**config.mk**
```make
export PLATFORM = ihp-sg13g2
export DESIGN_NAME = eprom_prog_seq
export DESIGN_NICKNAME = d
export VERILOG_FILES = /design/src/rtl/eprom_prog_seq.sv
export SDC_FILE = /design/constraint.sdc
export NUM_CORES = 1
export LEC_CHECK = 0
export BUFFER_PORTS_ARGS = -buffer_cell sg13g2_buf_2
export CORE_MARGIN = 25
export CORE_UTILIZATION = 45
export DETAILED_ROUTE_END_ITERATION = 7
export PLACE_DENSITY = 0.7
export REMOVE_ABC_BUFFERS = 1
export SLEW_MARGIN = 20
export SYNTH_ARGS = -nofsm -noshare
export SYNTH_HDL_FRONTEND = slang
export SYNTH_SLANG_ARGS = --single-unit
```
**constraint.sdc**
```tcl
create_clock -name clk -period 1.45 [get_ports clk]
set_clock_uncertainty 0.05 [all_clocks]
set_input_delay 0.0725 -clock clk [delete_from_list [all_inputs] [get_ports clk]]
set_output_delay 0.0725 -clock clk [all_outputs]
set_load 0.005 [all_outputs]
```
**src/rtl/eprom_prog_seq.sv**
```systemverilog
// eprom_prog_seq: programming sequencer for an 8755A-style EPROM.
// Walks the instruction buffer from address 0 to LAST_ADDR. For each byte it
// latches the address with ALE, sets up the data, issues a timed PROG pulse
// and holds the data afterwards, all with the programming supply enabled.
// Optional feature macro: PGM_VERIFY_EN adds a read-back compare after each byte.
// Each timed window must be at least one cycle long, so every cycle parameter
// must be 1 or greater.
module eprom_prog_seq #(
  parameter int LAST_ADDR      = 2047,
  parameter int VDD_SETTLE_CYC = 500000,
  parameter int SETUP_CYC      = 50,
  parameter int PULSE_CYC      = 2500000
) (
  input  logic        clk,
  input  logic        rst,
  input  logic        start,
  output logic        buf_rd,
  output logic [10:0] buf_addr,
  input  logic [7:0]  buf_data,
  output logic [7:0]  ad_out,
  output logic        ad_oe,
  input  logic [7:0]  ad_in,
  output logic [2:0]  a_hi,
  output logic        ale,
  output logic        rd_n,
  output logic        prog,
  output logic        vdd_en,
  output logic        busy,
  output logic        done,
  output logic        error,
  output logic [10:0] err_addr
);

  // One shared down-counter times every window, so it is sized for the longest.
  localparam int MAX_VP  = (VDD_SETTLE_CYC > PULSE_CYC) ? VDD_SETTLE_CYC : PULSE_CYC;
  localparam int MAX_CYC = (MAX_VP > SETUP_CYC) ? MAX_VP : SETUP_CYC;
  localparam int CNT_W   = $clog2(MAX_CYC) + 1;

  localparam logic [CNT_W-1:0] VDD_LOAD   = CNT_W'(VDD_SETTLE_CYC - 1);
  localparam logic [CNT_W-1:0] SETUP_LOAD = CNT_W'(SETUP_CYC - 1);
  localparam logic [CNT_W-1:0] PULSE_LOAD = CNT_W'(PULSE_CYC - 1);
  localparam logic [10:0]      LAST       = 11'(LAST_ADDR);

  localparam logic [3:0] ST_IDLE    = 4'd0;
  localparam logic [3:0] ST_VDD_ON  = 4'd1;
  localparam logic [3:0] ST_FETCH   = 4'd2;
  localparam logic [3:0] ST_WAIT    = 4'd3;
  localparam logic [3:0] ST_ADDR    = 4'd4;
  localparam logic [3:0] ST_SETUP   = 4'd5;
  localparam logic [3:0] ST_PULSE   = 4'd6;
  localparam logic [3:0] ST_HOLD    = 4'd7;
`ifdef PGM_VERIFY_EN
  localparam logic [3:0] ST_VRD     = 4'd8;
  localparam logic [3:0] ST_VCMP    = 4'd9;
`endif
  localparam logic [3:0] ST_NEXT    = 4'd10;
  localparam logic [3:0] ST_VDD_OFF = 4'd11;
  localparam logic [3:0] ST_FIN     = 4'd12;

  logic [3:0]       state_reg;
  logic [CNT_W-1:0] cnt_reg;
  logic [10:0]      addr_reg;
  logic [7:0]       data_reg;
  logic             cnt_zero;

  assign cnt_zero = (cnt_reg == '0);

`ifdef PGM_VERIFY_EN
  logic        error_reg;
  logic [10:0] err_addr_reg;
`else
  // Read-back bus is not observed when verify is compiled out.
  logic [7:0] ad_in_unused;
  assign ad_in_unused = ad_in;
`endif

  // Sequencer FSM: state, window counter, byte address and data capture.
  always_ff @(posedge clk) begin
    if (rst) begin
      state_reg <= ST_IDLE;
      cnt_reg   <= '0;
      addr_reg  <= '0;
      data_reg  <= '0;
`ifdef PGM_VERIFY_EN
      error_reg    <= 1'b0;
      err_addr_reg <= '0;
`endif
    end else begin
      case (state_reg)
        ST_IDLE: begin
          if (start) begin
            addr_reg  <= '0;
            cnt_reg   <= VDD_LOAD;
            state_reg <= ST_VDD_ON;
`ifdef PGM_VERIFY_EN
            error_reg <= 1'b0;
`endif
          end
        end
        ST_VDD_ON: begin
          if (cnt_zero) state_reg <= ST_FETCH;
          else          cnt_reg   <= cnt_reg - 1'b1;
        end
        ST_FETCH: state_reg <= ST_WAIT;
        ST_WAIT: begin
          data_reg  <= buf_data;
          state_reg <= ST_ADDR;
        end
        ST_ADDR: begin
          cnt_reg   <= SETUP_LOAD;
          state_reg <= ST_SETUP;
        end
        ST_SETUP: begin
          if (cnt_zero) begin
            cnt_reg   <= PULSE_LOAD;
            state_reg <= ST_PULSE;
          end else begin
            cnt_reg <= cnt_reg - 1'b1;
          end
        end
        ST_PULSE: begin
          if (cnt_zero) begin
            cnt_reg   <= SETUP_LOAD;
            state_reg <= ST_HOLD;
          end else begin
            cnt_reg <= cnt_reg - 1'b1;
          end
        end
        ST_HOLD: begin
          if (cnt_zero) begin
`ifdef PGM_VERIFY_EN
            cnt_reg   <= SETUP_LOAD;
            state_reg <= ST_VRD;
`else
            state_reg <= ST_NEXT;
`endif
          end else begin
            cnt_reg <= cnt_reg - 1'b1;
          end
        end
`ifdef PGM_VERIFY_EN
        ST_VRD: begin
          if (cnt_zero) state_reg <= ST_VCMP;
          else          cnt_reg   <= cnt_reg - 1'b1;
        end
        ST_VCMP: begin
          // A bad byte aborts the run; the supply still ramps down normally.
          if (ad_in != data_reg) begin
            error_reg    <= 1'b1;
            err_addr_reg <= addr_reg;
            cnt_reg      <= VDD_LOAD;
            state_reg    <= ST_VDD_OFF;
          end else begin
            state_reg <= ST_NEXT;
          end
        end
`endif
        ST_NEXT: begin
          // Stop at the last address so the counter never wraps.
          if (addr_reg == LAST) begin
            cnt_reg   <= VDD_LOAD;
            state_reg <= ST_VDD_OFF;
          end else begin
            addr_reg  <= addr_reg + 1'b1;
            state_reg <= ST_FETCH;
          end
        end
        ST_VDD_OFF: begin
          if (cnt_zero) state_reg <= ST_FIN;
          else          cnt_reg   <= cnt_reg - 1'b1;
        end
        ST_FIN:  state_reg <= ST_IDLE;
        default: state_reg <= ST_IDLE;
      endcase
    end
  end

  // EPROM bus decode: address phase, data phase and the PROG window.
  always_comb begin
    ad_out = 8'h00;
    ad_oe  = 1'b0;
    ale    = 1'b0;
    prog   = 1'b0;
    case (state_reg)
      ST_ADDR: begin
        ad_out = addr_reg[7:0];
        ad_oe  = 1'b1;
        ale    = 1'b1;
      end
      ST_SETUP, ST_HOLD: begin
        ad_out = data_reg;
        ad_oe  = 1'b1;
      end
      ST_PULSE: begin
        ad_out = data_reg;
        ad_oe  = 1'b1;
        prog   = 1'b1;
      end
      default: ;
    endcase
  end

  // Supply is up from VDD_ON through the last byte; it drops for the VDD_OFF settle.
  assign busy     = (state_reg != ST_IDLE) && (state_reg != ST_FIN);
  assign vdd_en   = busy && (state_reg != ST_VDD_OFF);
  assign buf_rd   = busy;
  assign buf_addr = addr_reg;
  assign a_hi     = busy ? addr_reg[10:8] : 3'd0;
  assign done     = (state_reg == ST_FIN);

`ifdef PGM_VERIFY_EN
  assign rd_n     = (state_reg != ST_VRD);
  assign error    = error_reg;
  assign err_addr = err_addr_reg;
`else
  assign rd_n     = 1'b1;
  assign error    = 1'b0;
  assign err_addr = 11'd0;
`endif

endmodule
```
==> results.txt, run 1 <==
* Outcome: complete, no violations
- Counting along the longest clock path gives a buffer depth of 2.
- The first global-routing pass estimated 18400 um of wire.
- The final hold violation count is 0.
- Per report_power, the clock group accounts for 18.3% of the total.
* Post-Synthesis Cells: 400
* Area of the placeable core: 0.0116 mm2
* Number of max-fanout violations in the final report: 0
- Post-synthesis to final-layout area growth: 24.7%
- For hold timing, the worst endpoint is buf_addr[9].
* Number of remaining DRC errors: 0
- Clock-pin slew was measured on the worst setup and hold paths at 50 ps.
- Period utilisation layout: 96.9%
- Area share of xor/xnor cells in the synthesized design: 0%
- After routing, the total negative slack on setup checks comes to 0 ps.
* Height of the chip: 161 um
* Io pins: 61
- Antenna viol nets, final: 0
* Initial core utilization: 47.3%
* Gr usage total: 6.06%
* Leakage power: 322 nW
- Sequential fraction of the synthesis area: 40.9%
* N_taps: 0
* Measured slew at the worst slew-check pin: 319 ps
- For this run, the slowest stage of the critical path takes 230 ps.
- CTS Root Cell: buf_4
* Area fraction in compound gates after synthesis: 17.5%
* Depth of the most critical reg-to-reg path: 8
* Drt first pass iters: 5
- Number of buffer and inverter stages on the critical path: 3
- Along the worst hold path, the cell count comes to 3.
- The startpoint identified for the worst register-to-register timing path is cnt_reg[12].
- Post-Place Cells: 521
* Via density: 5.80
* Final total power: 2.82 mW
- The final max-slew violation count was 0.
* Post-synth design cell area: 0.00550 mm2
- Register-to-register setup slack: 40 ps
- Counting the buffers created by CTS gives 9.
* Post-synthesis average cell area: 13.8 um2
- The total overflow left after global routing is 0.
- The clock reaches the later pin of the worst-skew pair after 240 ps.
* Synth cell types: 33
- Half-perimeter wire length after placement: 9020 um
* Final wirelength: 11900 um
- Post-synthesis simple-gate area fraction: 32.5%
- At the end of the flow, the number of nets in the layout was 567.
- At the worst endpoint, the arrival time is 1460 ps.
- IR analysis of the VDD net gives a maximum drop of 6060 uV.
- Entering global routing, the biggest net connects 9 pins.
- Net switching fraction of the power: 21.3%
- Power per Cell Area: 411 mW/mm2
* Cells traversed along the worst timing path: nor4_2 > nand2_2 > buf_4 > buf_1 > nor4_1 > buf_2 > nand4_1 > a21oi_1
- Post-route core utilization: 59.0%
- DR vias: 3178
* Vias in the first global route: 3108
- Multiplexer fraction of the synthesized cell area: 0%
- Most common cell after layout, fill and taps aside: a21oi_1
- Yosys reg bits: 46
- Rows: 28
- Number of non-filler instances in the completed layout: 548
- The initial antenna violation count came to 0.
- Final setup margin: 44.9 ps
- Max-cap violations: 0
* Net switching power figure: 0.599 mW
- Path class of the lowest-slack min-delay path: input port to flip-flop
- At the worst endpoint, the required time is 1500 ps.
* Relative contribution of combinational cells to total power: 17.7%
- After detailed routing, the Metal4 layer carries 321 um of wire.
* Wire length on Metal3: 5200 um
- The worst setup path is of the flip-flop to flip-flop kind.
- By area, the combinational part of the netlist is dominated by simple AND/OR/NAND/NOR gates.
- Prevailing post-synth register cell: dfrbpq_1
- In this run the critical register-to-register path is captured at cnt_reg[21].
- Max H-tree Level: 3
- Flop pwr share: 64.0%
* Worst-path cell with the longest stage delay: dfrbpq_1
* Setup repair after global routing missed its margin: true
* Sum of routed wire segments on Metal2: 6380 um
- The worst hold path begins at start.
- Max reg flops: 23
- CTS tree: done
- Worst slack, placed: 16.7 ps
* Routed WL per cell: 21.8 um
- Drt initial violations: 256
* Commonest non-fill, non-tap cells in the layout: a21oi_1, buf_2, buf_1, nand2_1, tiehi
- Buffers placed on the I/O ports in this run total 39.
- Cells with a size suffix above 1 make up 16.6% of the layout.
- Highest attainable clock frequency: 712 MHz
- Die X-Extent: 161 um
- The floorplan step defined a die boundary enclosing 0.0258 mm2.
* Synth warnings: 1
- Nature of the critical path startpoint: flip-flop
* Worst max-slew margin expressed relative to the limit: 87.3%
- Shortest period the worst path allows: 1410 ps
- Antenna diodes: 0
- Broken down by cell family, the worst path's largest delay share belongs to simple AND/OR/NAND/NOR gates.
- In this run the worst path has a maximum fanout of 6.
- Cell internal power was estimated by the tool at 2.22 mW.
- Clock tree synthesis found a total of 46 sinks.
* Setup violations, final: 0
* Routability cong.: 0.529
- Kind of end point of the critical path: flip-flop
[cells in the mapped netlist (2+ instances only)]
master    count  share of area, %
nand3b_1      8               1.8
inv_1        13               1.3
or4_1         2              0.53
and3_1        3              0.69
buf_8         6               2.6
buf_1        24               3.2
dfrbpq_1     46                41
nor4_2        2              0.79
nand3_1      12               2.0
buf_4         3              0.79
and4_1        4               1.1
nor2b_1       7               1.2
a221oi_1      3              0.79
a22oi_1       2              0.39
nand4_1       5              0.99
nor4_1       10               2.0
o21ai_1      38               6.3
or2_1        10               1.6
nor3_2        2              0.59
nand2_1      48               6.3
nand2b_1      7               1.2
a21oi_1      58               9.6
a21o_1        2              0.46
nor3_1       30               4.9
and2_1        9               1.5
nor2_1       34               4.5
buf_2         6              0.99
[logic make-up after synthesis]
logic type / after synthesis
simple gates: 197
compound gates: 103
buf+inv: 52
flops: 46
other cells: 2
[layout make-up]
| cell class | instances | area (um2) |
|---|---|---|
| tie | 59 | 428 |
| clock buffer | 9 | 131 |
| timing repair buffer | 119 | 1140 |
| inverter | 13 | 72.6 |
| sequential | 46 | 2260 |
| clock inverter | 2 | 10.9 |
| fill | 679 | 4770 |
| multi-input combinational | 300 | 2830 |
[stage by stage]
step	instance area (um2)	hold WS (ps)
2_1_floorplan	5500	75.2
3_3_place_gp	6410	194
3_5_place_dp	6410	201
4_1_cts	6680	31.4
5_1_grt	6870	22.0
6_report	6870	45.0
[per-layer routing]
layer	part of all wire, %	vias up	GRT usage (%)
Metal4	2.7	3	0
Metal1	-	1656	-
Metal5	0.13	-	0
Metal2	54	1435	15.2
Metal3	44	84	9.68
[power by group through the flow]
stage / Sequential (mW) / Combinational (mW) / Clock, mW
after floorplan: 1.82 / 0.255 / 0
after global placement: 1.82 / 0.430 / 0
after detailed placement: 1.82 / 0.436 / 0
after CTS: 1.80 / 0.452 / 0.534
after global routing: 1.81 / 0.551 / 0.585
final: 1.80 / 0.498 / 0.516
[worst reg2reg max path, delay by kind of cell, from the launching register on]
kind / cells / stage delay (ps)
flops: 1 / 230
simple gates: 4 / 570
buf+inv: 3 / 320
compound gates: 1 / 100
[worst max-delay path by stage]
stage	start	end	slack [ps]	cells after the start
after floorplan	cnt_reg[0]	state_reg[0]	-390	6
after global placement	buf_addr[7]	cnt_reg[11]	40	7
after detailed placement	buf_addr[7]	cnt_reg[11]	20	7
after CTS	buf_addr[7]	cnt_reg[11]	30	7
after global routing	cnt_reg[12]	cnt_reg[19]	-90	8
final	cnt_reg[12]	cnt_reg[21]	40	8
[repair_timing]
item | CTS | global route
pin swaps | 0 | 8
hold buffers | 8 | 0
setup buffers | 0 | 8
endpoints found under the hold margin | 8 | 0
endpoints found under the setup margin | 1 | 30
gates resized for setup | 1 | 25
Power figures use the tool's default switching activity.
==> run 2: changes to the inputs <==
--- a/config.mk
+++ b/config.mk
@@ -9,7 +9,7 @@
 export CORE_MARGIN = 25
 export CORE_UTILIZATION = 45
 export DETAILED_ROUTE_END_ITERATION = 7
-export PLACE_DENSITY = 0.7
+export PLACE_DENSITY = 0.78
 export REMOVE_ABC_BUFFERS = 1
 export SLEW_MARGIN = 20
 export SYNTH_ARGS = -nofsm -noshare
==> results.txt, run 2 (synthesis gave the netlist of run 1 again) <==
- The routed length on Metal2 came to 6700 um (+4.9%).
- The worst setup margin came to -3.43 ps (-48.4 ps).
- The source-to-sink clock delay at the later pin of the worst-skew pair was 230 ps (about the same).
- The routed length per instance is 22.0 um (+0.91%).
- Drt initial violations: 252 (-1.6%)
* Period utilisation layout: 100% (+3.3 points)
- The path depth of the worst reg2reg path is 8 (unchanged).
- Compared with the post-synthesis result, the final layout area differs by 27.3%.
- The final max-slew violation count came to 0 (unchanged).
- In this run the critical register-to-register path is launched from cnt_reg[16].
- The site row count was 28 (unchanged).
- The placed standard-cell area is 0.00644 mm2 (+0.45%).
- Die ar.: 0.0258 mm2 (unchanged)
- The number of buffers created by CTS came to 9 (unchanged).
- Measured slew at the worst slew-check pin: 313 ps (-6.05 ps)
- The portion of total power attributed to sequential cells was 63.3% (-0.7 points).
- The worst register-to-register path ends at cnt_reg[3].
- Post-Place Cells: 523 (+0.38%)
- The cell area power density is 407 mW/mm2 (-0.77%).
- Initial core utilization: 47.3% (unchanged)
- The largest net degree at the start of global routing was 9 (unchanged).
- Final wirelength: 12300 um (+3.1%)
* N_taps: 0 (unchanged)
* Number of max-fanout violations in the final report: 0 (unchanged)
- Leakage power: 322 nW (about the same)
- In the layout the commonest cells are a21oi_1, buf_1, buf_2, nand2_1, tiehi.
- The floorplan die width is 161 um (unchanged).
- The deepest level of the CTS H-tree is 3 (unchanged).
- The flow ran to the end, but the final reports show violations.
- Setup repair after global routing could not meet its margin everywhere.
- The via count normalized by instance count is 5.74 (-0.97%).
- The ratio of cells with drive above 1 in the final layout is 17.7% (+1.1 points).
- The critical path is of the flip-flop to flip-flop type.
- The number of routed nets with antenna violations is 0 (unchanged).
- Area of combinational cells with multiple inputs: 0.00284 mm2 (+0.58%)
* Number of non-filler instances in the completed layout: 560 (+2.2%)
- Shortest period the worst path allows: 1450 ps (+48.4 ps)
* Routability cong.: 0.508 (-3.9%)
* Crit path capture: cnt_reg[3]
- The combinational share of power is 18.7% (+1.0 points).
* Area of the placeable core: 0.0116 mm2 (unchanged)
- The setup slack on the worst flop-to-flop path is -3 ps (-50 ps).
- Portion of total power attributed to the clock network: 18.0% (-0.3 points)
- Metal4 layer wire length in the routed design: 603 um (+88%)
* Clock input transition at the sequential cells of the worst setup and hold paths: 40 ps (about the same)
- The final hold violation count was 0 (unchanged).
- The worst hold path belongs to the class input port to flip-flop.
- Violations in the final reports: negative setup slack
- The count of buffers from port buffering came to 39 (unchanged).
* CTS Root Cell: buf_4
* Sequential cell area: 0.00226 mm2 (+0.16%)
- In this run the worst setup path begins at cnt_reg[16].
* Wire length of the first global-routing pass: 19100 um (+3.8%)
* Number of filler instances in the final layout: 636 (-6.3%)
* Drt first pass iters: 4 (-1)
* Max reg flops: 23 (unchanged)
- The data required time at the worst endpoint was 1510 ps (about the same).
- Setup violations, final: 1 (+1)
- The number of max-cap violations came to 0 (unchanged).
- The achievable frequency came to 688 MHz (-3.3%).
* Io pins: 61 (unchanged)
* Half-perimeter wire length after placement: 9310 um (+3.2%)
- Kind of end point of the critical path: flip-flop
- The number of global-route vias before repair was 3061 (-1.5%).
- Maximum ir drop on the vdd rail: 7300 uV (+20%)
- Wire length on Metal3: 5000 um (-4.0%)
- Maximum buffer depth of the clock tree: 2 (unchanged)
* Height of the chip: 161 um (unchanged)
- Number of nets in the layout: 579 (+2.1%)
* Gr usage total: 6.31% (+0.25 points)
- DR vias: 3216 (+1.2%)
- Grt ovf: 0 (unchanged)
- Clock Sink Count: 46 (unchanged)
* Maximum net fanout on the critical path: 8 (+2)
- The diode insertion count for antenna repair came to 0 (unchanged).
- The post-route DRC violation count came to 0 (unchanged).
* Worst max-slew margin expressed relative to the limit: 87.5% (+0.24 points)
- The net switching power was 0.611 mW (+2.0%).
- The worst setup path is launched from a flip-flop.
- CTS tree: done
- Internal power component: 2.24 mW (+1.1%)
* Worst path arrival time: 1510 ps (+50 ps)
* Antenna violations before repair: 0 (unchanged)
- The fraction of power spent switching nets is 21.4% (+0.15 points).
- The post-route cell area came to 0.00701 mm2 (+2.1%).
[run 2: how the worst min path moves through the flow]
stage / depth (start not counted) / from / slack (ps) / endpoint
after floorplan: 1 / rst / 80 / buf_addr[1]
after detailed placement: 3 / buf_data[3] / 200 / data_reg[3]
after global routing: 3 / start / 30 / buf_addr[9]
after CTS: 3 / start / 30 / buf_addr[9]
after global placement: 3 / buf_data[3] / 190 / data_reg[3]
final: 3 / start / 50 / buf_addr[9]
[run 2: area by class of cell]
type / count / area share (%)
clock buffers: 9 / 1.86
clock inverters: 2 / 0.155
inverters: 13 / 1.01
multi-input cells: 300 / 40.5
flip-flops and latches: 46 / 32.3
tie cells: 59 / 6.11
repair buffers: 131 / 18.0
[run 2: metal layers]
layer	track usage, %	up-vias	share of wire [%]
Metal3	9.16	120	41
Metal1	-	1674	-
Metal2	17.0	1422	54
Metal5	0	-	0
Metal4	0	0	4.9
[run 2: what timing repair did]
| item | in CTS | in global routing |
|---|---|---|
| hold endpoints to repair | 11 | 0 |
| hold buffers | 9 | 0 |
| resized for setup | 5 | 27 |
| setup buffers | 0 | 17 |
| pin swaps | 1 | 23 |
| setup endpoints to repair | 15 | 42 |
[run 2: power groups by stage]
stage	clock (mW)	sequential (mW)	combinational [mW]
global route	0.574	1.81	0.585
floorplan	0	1.82	0.255
detailed placement	0	1.82	0.437
finish	0.514	1.81	0.534
global placement	0	1.82	0.426
CTS	0.530	1.80	0.459
[run 2: stage by stage]
step	hold slack, ps	setup TNS [ps]	power [mW]	setup WS, ps	utilization, %
floorplan	75.2	-8670	2.08	-386	-
global placement	194	-7.50	2.25	-7.50	55.3
detailed placement	199	-82.0	2.26	-48.1	55.3
CTS	32.4	0	2.79	7.72	58.0
global route	25.6	-613	2.97	-76.9	60.2
finish	50.7	-3.43	2.86	-3.43	60.2
[run 2: critical path, stage by stage, from the launching register on]
cell,delay [ps]
dfrbpq_1,180
or3_1,190
or4_1,190
buf_2,90
nor4_2,190
buf_4,190
nor3_2,50
o21ai_1,100
a21oi_1,100
